--- src/rtl/fp_stream_accumulator_pkg.sv ---
// Shared single-precision constants, FSM encodings and field helpers used by
// the stream accumulator and its adder.
package fp_stream_accumulator_pkg;

  localparam logic [7:0]  FP_EXP_MAX  = 8'hFF;
  localparam logic [31:0] FP_QNAN     = 32'h7FC0_0000;
  localparam logic [31:0] FP_POS_ZERO = 32'h0000_0000;

  typedef enum logic [1:0] {
    S_IDLE  = 2'd0,
    S_ACCUM = 2'd1,
    S_DONE  = 2'd2
  } state_e;

  function automatic logic fp_sign(input logic [31:0] v);
    return v[31];
  endfunction

  function automatic logic [7:0] fp_exp(input logic [31:0] v);
    return v[30:23];
  endfunction

  function automatic logic [22:0] fp_mant(input logic [31:0] v);
    return v[22:0];
  endfunction

  function automatic logic fp_is_nan(input logic [31:0] v);
    return (fp_exp(v) == FP_EXP_MAX) && (fp_mant(v) != 23'd0);
  endfunction

  function automatic logic fp_is_inf(input logic [31:0] v);
    return (fp_exp(v) == FP_EXP_MAX) && (fp_mant(v) == 23'd0);
  endfunction

endpackage

--- src/rtl/fp_stream_accumulator_fp_adder.sv ---
// Combinational IEEE-754 single-precision adder, round-to-nearest-even,
// gradual underflow, any NaN result returned as the canonical quiet NaN.
module FP_adder
  import fp_stream_accumulator_pkg::*;
(
  input  logic [31:0] a,
  input  logic [31:0] b,
  output logic [31:0] out
);

  function automatic logic [31:0] fp_add(input logic [31:0] pa, input logic [31:0] pb);
    logic [31:0] x;
    logic [31:0] y;
    logic [7:0]  ex;
    logic [7:0]  ey;
    logic [7:0]  d;
    logic [26:0] mx;
    logic [26:0] my;
    logic [27:0] s;
    logic [9:0]  e;
    logic        stk;
    logic        up;
    logic [24:0] r;
    if (fp_is_nan(pa) || fp_is_nan(pb)) return FP_QNAN;
    if (fp_is_inf(pa)) begin
      if (fp_is_inf(pb) && (fp_sign(pa) != fp_sign(pb))) return FP_QNAN;
      return pa;
    end
    if (fp_is_inf(pb)) return pb;
    // Order by magnitude so the alignment shift is always non-negative
    if (pa[30:0] >= pb[30:0]) begin
      x = pa;
      y = pb;
    end else begin
      x = pb;
      y = pa;
    end
    ex = (fp_exp(x) == 8'd0) ? 8'd1 : fp_exp(x);
    ey = (fp_exp(y) == 8'd0) ? 8'd1 : fp_exp(y);
    mx = {|fp_exp(x), fp_mant(x), 3'b000};
    my = {|fp_exp(y), fp_mant(y), 3'b000};
    d  = ex - ey;
    if (d >= 8'd27) begin
      stk = |my;
      my  = {26'd0, stk};
    end else begin
      stk = |(my & ((27'd1 << d) - 27'd1));
      my  = (my >> d) | {26'd0, stk};
    end
    e = {2'b00, ex};
    if (fp_sign(x) == fp_sign(y)) s = {1'b0, mx} + {1'b0, my};
    else                          s = {1'b0, mx} - {1'b0, my};
    if (s == 28'd0) return FP_POS_ZERO;
    if (s[27]) begin
      s = {1'b0, s[27:2], s[1] | s[0]};
      e = e + 10'd1;
    end else begin
      for (int i = 0; i < 26; i++) begin
        if (!s[26] && (e > 10'd1)) begin
          s = s << 1;
          e = e - 10'd1;
        end
      end
    end
    up = s[2] & (s[1] | s[0] | s[3]);
    r  = {1'b0, s[26:3]} + {24'd0, up};
    if (r[24]) begin
      r = r >> 1;
      e = e + 10'd1;
    end
    if (!r[23]) e = 10'd0;
    if (e >= 10'd255) return {fp_sign(x), FP_EXP_MAX, 23'd0};
    return {fp_sign(x), e[7:0], r[22:0]};
  endfunction

  assign out = fp_add(a, b);

endmodule

--- src/rtl/fp_stream_accumulator.sv ---
// Streams len single-precision samples through a combinational adder into a
// running sum, with valid/ready on both sides and sticky inf/NaN status.
module fp_stream_accumulator
  import fp_stream_accumulator_pkg::*;
#(
  parameter int CNT_W = 8
) (
  input  logic             clk,
  input  logic             rst,
  input  logic             start,
  input  logic [CNT_W-1:0] len,
  input  logic             in_valid,
  output logic             in_ready,
  input  logic [31:0]      in_data,
  output logic             sum_valid,
  input  logic             sum_ready,
  output logic [31:0]      sum_data,
  output logic             busy,
  output logic             inf_flag,
  output logic             nan_flag
);

  state_e             state_q, state_d;
  logic [31:0]        acc_q, acc_d;
  logic [CNT_W-1:0]   cnt_q, cnt_d;
  logic               first_q, first_d;
  logic               inf_q, inf_d;
  logic               nan_q, nan_d;
  logic [31:0]        add_out;
  logic [31:0]        new_val;
  logic               accept;

  FP_adder u_adder (
    .a   (acc_q),
    .b   (in_data),
    .out (add_out)
  );

  assign accept  = (state_q == S_ACCUM) && in_valid;
  // The first sample bypasses the adder so it never sees a zero seed
  assign new_val = first_q ? in_data : add_out;

  always_ff @(posedge clk) begin
    if (rst) begin
      state_q <= S_IDLE;
      acc_q   <= FP_POS_ZERO;
      cnt_q   <= '0;
      first_q <= 1'b0;
      inf_q   <= 1'b0;
      nan_q   <= 1'b0;
    end else begin
      state_q <= state_d;
      acc_q   <= acc_d;
      cnt_q   <= cnt_d;
      first_q <= first_d;
      inf_q   <= inf_d;
      nan_q   <= nan_d;
    end
  end

  always_comb begin
    state_d = state_q;
    case (state_q)
      S_IDLE:  if (start) state_d = (len != '0) ? S_ACCUM : S_DONE;
      S_ACCUM: if (accept && (cnt_q == {{(CNT_W-1){1'b0}}, 1'b1})) state_d = S_DONE;
      S_DONE:  if (sum_ready) state_d = S_IDLE;
      default: state_d = S_IDLE;
    endcase
  end

  always_comb begin
    acc_d   = acc_q;
    cnt_d   = cnt_q;
    first_d = first_q;
    inf_d   = inf_q;
    nan_d   = nan_q;
    if ((state_q == S_IDLE) && start) begin
      inf_d = 1'b0;
      nan_d = 1'b0;
      if (len != '0) begin
        cnt_d   = len;
        first_d = 1'b1;
      end else begin
        acc_d = FP_POS_ZERO;
      end
    end else if (accept) begin
      cnt_d   = cnt_q - {{(CNT_W-1){1'b0}}, 1'b1};
      first_d = 1'b0;
      if (nan_q || fp_is_nan(in_data) || fp_is_nan(new_val)) begin
        nan_d = 1'b1;
        acc_d = FP_QNAN;
      end else begin
        acc_d = new_val;
        if (fp_is_inf(new_val)) inf_d = 1'b1;
      end
    end
  end

  always_comb begin
    in_ready  = (state_q == S_ACCUM);
    sum_valid = (state_q == S_DONE);
    busy      = (state_q == S_ACCUM) || (state_q == S_DONE);
    sum_data  = acc_q;
    inf_flag  = inf_q;
    nan_flag  = nan_q;
  end

endmodule

--- config.mk ---
export PLATFORM = asap7
export DESIGN_NAME = fp_stream_accumulator
export DESIGN_NICKNAME = d
export VERILOG_FILES = /design/src/rtl/fp_stream_accumulator_pkg.sv /design/src/rtl/fp_stream_accumulator_fp_adder.sv /design/src/rtl/fp_stream_accumulator.sv
export SDC_FILE = /design/constraint.sdc
export NUM_CORES = 1
export LEC_CHECK = 0
export BUFFER_PORTS_ARGS = -buffer_cell BUFx4_ASAP7_75t_R
export CAP_MARGIN = 25
export CELL_PAD_IN_SITES_DETAIL_PLACEMENT = 0
export CELL_PAD_IN_SITES_GLOBAL_PLACEMENT = 1
export CORE_AREA = 1 1 27.7 27.9
export CORNER = BC
export CTS_BUF_LIST = BUFx4_ASAP7_75t_R BUFx8_ASAP7_75t_R BUFx16f_ASAP7_75t_R
export CTS_CLUSTER_DIAMETER = 10
export DETAILED_ROUTE_END_ITERATION = 16
export DIE_AREA = 0 0 28.7 28.9
export PLACE_DENSITY = 0.95
export REMOVE_ABC_BUFFERS = 1
export SETUP_SLACK_MARGIN = 30.0
export SLEW_MARGIN = 20
export SYNTH_ARGS = -nofsm -noshare
export SYNTH_HDL_FRONTEND = slang
export SYNTH_SLANG_ARGS = --single-unit
--- constraint.sdc ---
# times in ps, capacitances in fF
create_clock -name clk -period 5980 [get_ports clk]
set_input_delay 1196 -clock clk [delete_from_list [all_inputs] [get_ports clk]]
set_output_delay 1196 -clock clk [all_outputs]
set_load 2 [all_outputs]
==> summary.txt, run 1 <==
Outcome
  – Outcome: completed

Worst setup path
  – CP endpoint kind: flip-flop
  – CP dominant cell by count: OR5x1
  – Data arrival, critical path: 4262 ps
  – Worst-path maximum fanout: 52
  – Worst Path Class, Setup: input port to flip-flop
  – CP max stage delay: 79 ps
  – Required time worst endpoint: 6010 ps
  – Crit start category: input port
  – Crit-path slowest cell: AND4x2

Global route
  – All-Layer GR Usage: 0.139
  – M3 GRT Util: 0.287
  – GRT Residual Overflow: 0
  – Pin count of the biggest net entering global routing: 53
  – First-pass GRT wire length: 15,300 um
  – Vias in the first global route: 29.4k
  – GR Util M2: 0.327
  – Most Used Layer, Global Route: M2
  – M4 GRT Util: 0.0402

Floorplanning
  – Io pins: 82
  – Initial Util: 0.543
  – Die X: 28.7 um
  – DIE HEIGHT: 28.9 um
  – # rows: 99
  – Total Die Area: 829 um2
  – Core footprint: 712 um2

Clocking
  – Post-CTS sizing: 0
  – Clk root buf: BUFx8
  – CTS buffer count: 5
  – Reg clk slew, reported paths: 14 ps
  – Postcts setup bufs: 0
  – # clock sinks: 45
  – CTS HTree Levels: 2
  – Clk buf depth: 2
  – CTS tree: done
  – Hold bufs inserted after CTS: 0
  – Skew-Pair Late Insertion Delay: 38 ps

STA
  – Tmin final: 4232 ps
  – Max frequency: 0.236 GHz
  – Measured slew at the worst slew-check pin: 183 ps
  – RSZ-0062 raised after global routing: no
  – Slew HR: 0.430
  – Final setup fails: 0
  – Final Hold Viols: 0
  – TNS Setup: 0 ps
  – Final Cycle Share: 0.708
  – Slew Limit Fails: 0
  – Worst clock skew: 2.65 ps

Synthesis
  – Synth Warn #: 1
  – Ys async rst share: 0
  – Cells after synthesis: 3,570
  – Register area share after synthesis: 0.0339
  – Yosys cell types: 56
  – Seq cells post-synth: 45
  – Synth Cell Area: 387 um2
  – Post-synth top flop: DFFHQNx1
  – Avg Cell Area, Syn: 0.108 um2

Pwr
  – Sw Pwr: 0.128 mW
  – Static Leak: 271 nW
  – Internal power: 0.121 mW
  – Comb pwr share: 0.904
  – Sequential power share: 0.061
  – Worst VDD drop: 0.219 mV
  – Clock network fraction of design power: 0.036
  – Switching part of the total: 0.512
  – PwrDens: 644 nW/um2

Final layout
  – Design Area, Final: 388 um2
  – Synth-to-Final Area Change: 0.222%
  – Share of cells above drive strength 1: 0.374
  – Area occupied by multi-input gates: 351 um2
  – Register Area: 13.1 um2
  – Fillers: 3,935
  – N_diodes: 0
  – Nets@finish: 3,513

Route
  – DRT antenna net count: 0
  – Routed WL: 10,100 um
  – Number of vias per cell: 9.32
  – Initial DRT Pass Iterations: 5
  – Drt initial violations: 677
  – Number of remaining DRC errors: 0
  – Vias: 34.6k
  – Average wire per standard cell: 2.73 um

Placed design
  – Gpl congestion: 0.664
  – Placed Area: 386 um2
  – Port buffer count: 81
  – HPWL Detailed: 8270 um

Min path
  – Hold crit path type: flip-flop to flip-flop

Job
  – Max_cap viols: 0
state kept, by name, indices dropped and copies added, names as in the netlist:
signal and count:
cnt_q 8, first_q 1, inf_flag 1, nan_flag 1, state_q 2, sum_data 32
power by group through the flow:
stage / Combinational (mW) / Sequential [mW] / Clock, mW
global route: 0.232 / 0.0151 / 0.00916
floorplan: 0.195 / 0.0149 / 0
finish: 0.226 / 0.0151 / 0.00891
CTS: 0.223 / 0.0150 / 0.00882
detailed placement: 0.222 / 0.0154 / 0
global placement: 0.222 / 0.0154 / 0
worst paths after layout:
check,from,depth (start not counted),slack (ps),end
worst max-delay path,in_data[27],85,1748,sum_data[7]$_SDFFE_PP0P_
worst min-delay path,inf_flag$_SDFFE_PP0P_,1,42,inf_flag$_SDFFE_PP0P_
worst max register to register,sum_data[28]$_SDFFE_PP0P_,84,2852,sum_data[7]$_SDFFE_PP0P_
worst min register to register,inf_flag$_SDFFE_PP0P_,1,42,inf_flag$_SDFFE_PP0P_
through the flow:
step	power (mW)	std cells	hold slack, ps	utilization	worst slack, ps
floorplan	0.210	3374	38.8	-	1834
finish	0.250	3717	42.1	0.545	1748
detailed placement	0.237	3707	40.8	0.542	1758
global route	0.257	3717	43.7	0.545	1689
global placement	0.237	3707	40.5	0.542	1790
CTS	0.247	3715	41.8	0.544	1798
cell families after synthesis:
kind of cell,share of synthesized area
XOR/XNOR,0.102
AND/OR/NAND/NOR,0.399
AO/OA/AOI/OAI,0.393
adder cells (fa/ha/maj),0.0139
flip-flops,0.0339
buffers and inverters,0.0586
layer usage:
metal | wire length [um] | up-vias | part of all wire
M6 | 7 | 0 | 0.00069
M3 | 4940 | 2651 | 0.49
M2 | 3530 | 18710 | 0.35
M7 | 0 | - | 0
M4 | 1490 | 178 | 0.15
M5 | 169 | 8 | 0.017
M1 | - | 13102 | -
final cells by class:
cell class / instances / share of cell area
tap: 248 / 0.0187
clock buffer: 8 / 0.00305
multi-input combinational: 3192 / 0.906
sequential: 45 / 0.0339
timing repair buffer: 87 / 0.0234
inverter: 137 / 0.0155
synthesized netlist by cell type, types with 131 or more instances:
library cell | number | area share
AND2x2 | 269 | 0.061
AND3x1 | 239 | 0.054
AO21x1 | 420 | 0.095
AOI21x1 | 142 | 0.043
BUFx2 | 131 | 0.025
INVx1 | 137 | 0.015
NAND2x1 | 261 | 0.059
NOR2x1 | 191 | 0.043
OA21x2 | 245 | 0.065
OR2x2 | 143 | 0.032
OR3x1 | 141 | 0.032
XNOR2x2 | 163 | 0.068
cells in the final DEF (no fill, tap or decap), drive strengths merged, types with 33 or more instances in the layout:
cell type	count
AND2	271
NOR2	194
OR4	68
AO21	428
OA21	245
NAND2	265
AND4	110
OA31	37
AO22	36
AOI21	142
BUF	95
MAJ	41
OR2	143
OR3	144
AO32	39
OR5	53
OAI21	93
OA211	94
XOR2	72
DFFHQN	45
INV	137
NAND3	40
AND5	55
XNOR2	172
AND3	243
AO31	33
worst max-delay path: cells and delay by family:
kind	cells	cell delay [ps]
compound gates	30	864
xor+xnor	11	325
buf+inv	3	111
simple gates	41	1672
(Power assumes the default switching activity.)
==> run 2, diff against run 1 <==
--- a/config.mk
+++ b/config.mk
@@ -9,13 +9,13 @@
 export CAP_MARGIN = 25
 export CELL_PAD_IN_SITES_DETAIL_PLACEMENT = 0
 export CELL_PAD_IN_SITES_GLOBAL_PLACEMENT = 1
-export CORE_AREA = 1 1 27.7 27.9
+export CORE_AREA = 1 1 28.7 28.9
 export CORNER = BC
 export CTS_BUF_LIST = BUFx4_ASAP7_75t_R BUFx8_ASAP7_75t_R BUFx16f_ASAP7_75t_R
 export CTS_CLUSTER_DIAMETER = 10
 export DETAILED_ROUTE_END_ITERATION = 16
-export DIE_AREA = 0 0 28.7 28.9
-export PLACE_DENSITY = 0.95
+export DIE_AREA = 0 0 29.7 29.9
+export PLACE_DENSITY = 0.91
 export REMOVE_ABC_BUFFERS = 1
 export SETUP_SLACK_MARGIN = 30.0
 export SLEW_MARGIN = 20
==> constraint.sdc (replaced) <==
# times in ps, capacitances in fF
create_clock -name clk -period 4210 [get_ports clk]
set_input_delay 842 -clock clk [delete_from_list [all_inputs] [get_ports clk]]
set_output_delay 842 -clock clk [all_outputs]
set_load 2 [all_outputs]
==> run 2 against run 1 <==
Net effect: first-iteration DRC count up 15%; register-to-register slack lost 1700 ps; global-route usage is 0.62 points lower; worst setup slack worse by 1400 ps; core utilization decreased by 4.0 points; cell count up 0.27%; non-clock buffer count is the same; combinational power is 42% higher; power grew 42%; count of clock-buffer cells in the layout down 1; via count rose by 1.1%; cell area hardly changed; critical path type unchanged.
==> summary.txt, run 2 (synthesis gave the netlist of run 1 again) <==
STA
  – Worst clock skew: 2.75 ps (+0.107 ps)
  – Slew Limit Fails: 0 (unchanged)
  – Final setup fails: 0 (unchanged)
  – Final Hold Viols: 0 (unchanged)
  – Final Cycle Share: 0.914
  – Slew HR: 0.459 (+0.0289)
  – Max frequency: 0.260 GHz
  – Measured slew at the worst slew-check pin: 173 ps (-9.25 ps)
  – TNS Setup: 0 ps (unchanged)
  – Tmin final: 3848 ps
  – RSZ-0062 raised after global routing: no
  – Final worst hold slack: 42.4 ps (+0.233 ps)

Worst setup path
  – Delay-heaviest family, CP: simple AND/OR/NAND/NOR gates
  – Worst Path Class, Setup: input port to flip-flop
  – CP max stage delay: 85 ps (+7 ps)
  – Crit-path slowest cell: AOI221x1
  – Worst path bufs/invs: 1 (-2)
  – Crit start category: input port
  – Required time worst endpoint: 4239 ps (-1770 ps)
  – CP dominant cell by count: OR5x1
  – Worst-path maximum fanout: 38 (-27%)
  – Data arrival, critical path: 3877 ps (-385 ps)
  – CP endpoint kind: flip-flop

Route
  – Drt initial violations: 781 (+15%)
  – Average wire per standard cell: 2.79 um (+2.2%)
  – Routed WL: 10,400 um (+2.4%)
  – Vias: 35.0k (+1.1%)
  – DRT antenna net count: 0 (unchanged)
  – Number of vias per cell: 9.40 (+0.83%)
  – Number of remaining DRC errors: 0 (unchanged)
  – Initial DRT Pass Iterations: 5 (unchanged)

Global route
  – First-pass GRT wire length: 15,700 um (+2.0%)
  – All-Layer GR Usage: 0.133 (-0.00621)
  – M4 GRT Util: 0.0331 (-0.00718)
  – M3 GRT Util: 0.277 (-0.00946)
  – Pin count of the biggest net entering global routing: 63 (+19%)
  – GRT Residual Overflow: 0 (unchanged)
  – Vias in the first global route: 29.6k (+0.78%)
  – Most Used Layer, Global Route: M2
  – GR Util M2: 0.315 (-0.0120)

Placed design
  – Port buffer count: 81 (unchanged)
  – Placed insts: 3,719 (+0.32%)
  – Gpl congestion: 0.649 (-2.2%)
  – HPWL Detailed: 8460 um (+2.2%)
  – Placed Area: 387 um2 (+0.17%)

Pwr
  – Worst VDD drop: 0.319 mV (+45%)
  – PwrDens: 916 nW/um2 (+42%)
  – Static Leak: 271 nW (about the same)
  – Power Total: 0.355 mW (+42%)

Clocking
  – Postcts setup bufs: 0 (unchanged)
  – CTS HTree Levels: 2 (unchanged)
  – Post-CTS sizing: 0 (unchanged)
  – CTS tree: done
  – Hold bufs inserted after CTS: 0 (unchanged)
  – # clock sinks: 45 (unchanged)
  – CTS buffer count: 5 (unchanged)
  – Clk root buf: BUFx8
  – Skew-Pair Late Insertion Delay: 38 ps (about the same)
  – Clk buf depth: 2 (unchanged)
  – Reg clk slew, reported paths: 14 ps (about the same)

Job
  – Max_cap viols: 0 (unchanged)

Final layout
  – Nets@finish: 3,513 (unchanged)
  – Most frequent cells in the layout: 420 x AO21x1, 269 x AND2x2, 260 x NAND2x1
  – Synth-to-Final Area Change: 0.287% (about the same)
  – Design Area, Final: 388 um2 (about the same)
  – N_diodes: 0 (unchanged)
  – Final Non-Filler Cells: 3,727 (+0.27%)
  – Share of cells above drive strength 1: 0.374 (unchanged)
  – Commonest non-fill, non-tap cell in the layout: AO21x1
  – Largest register FFs: 32 (unchanged)

Floorplanning
  – Die X: 29.7 um (+3.5%)
  – Io pins: 82 (unchanged)
  – DIE HEIGHT: 29.9 um (+3.5%)
  – Core footprint: 769 um2 (+8.1%)
  – Initial Util: 0.503 (-0.0405)
  – # rows: 103 (+4.0%)
  – Total Die Area: 888 um2 (+7.1%)

Min path
  – Hold crit path type: flip-flop to flip-flop

Outcome
  – Outcome: completed
-- run 2: cell types whose count changed in the layout (fill, tap and decap cells not counted) --
cell    previous run  this run
BUFx4             84        82
BUFx12             1         0
BUFx6f             0         1
BUFx8              5         6
INVx3              0         1
-- run 2: routing by layer --
layer	routed length, um	up-vias	part of all wire
M7	0	-	0
M6	4	0	0.00039
M5	140	4	0.013
M4	1430	153	0.14
M3	5130	2633	0.49
M2	3680	19139	0.35
M1	-	13103	-
-- run 2: power breakdown --
| part | total (mW) | internal, mW | switching, mW |
|---|---|---|---|
| clock network | 0.0129 | 0.00713 | 0.00575 |
| logic | 0.321 | 0.147 | 0.174 |
| registers | 0.0215 | 0.0184 | 0.00306 |
-- run 2: final cells by class --
type	instances	area (um2)
multi-input cells	3192	351
inverters	137	5.99
fillers	4267	381
clock buffers	7	1.15
well taps	258	7.52
flip-flops and latches	45	13.1
clock inverters	1	0.0729
repair buffers	87	8.97
-- run 2: metrics by stage --
step                      worst slack (ps)  utilization
after floorplan                        418            -
after global routing                   299        0.504
after detailed placement               373        0.503
after CTS                              413        0.504
final                                  362        0.504
after global placement                 401        0.502
-- run 2: final timing paths --
path | startpoint | endpoint | slack, ps | cells after the start
setup / recovery | in_data[25] | sum_data[8]$_SDFFE_PP0P_ | 362 | 83
hold / removal | inf_flag$_SDFFE_PP0P_ | inf_flag$_SDFFE_PP0P_ | 42 | 1
setup reg to reg | sum_data[26]$_SDFFE_PP0P_ | sum_data[8]$_SDFFE_PP0P_ | 1110 | 82
hold reg to reg | inf_flag$_SDFFE_PP0P_ | inf_flag$_SDFFE_PP0P_ | 42 | 1
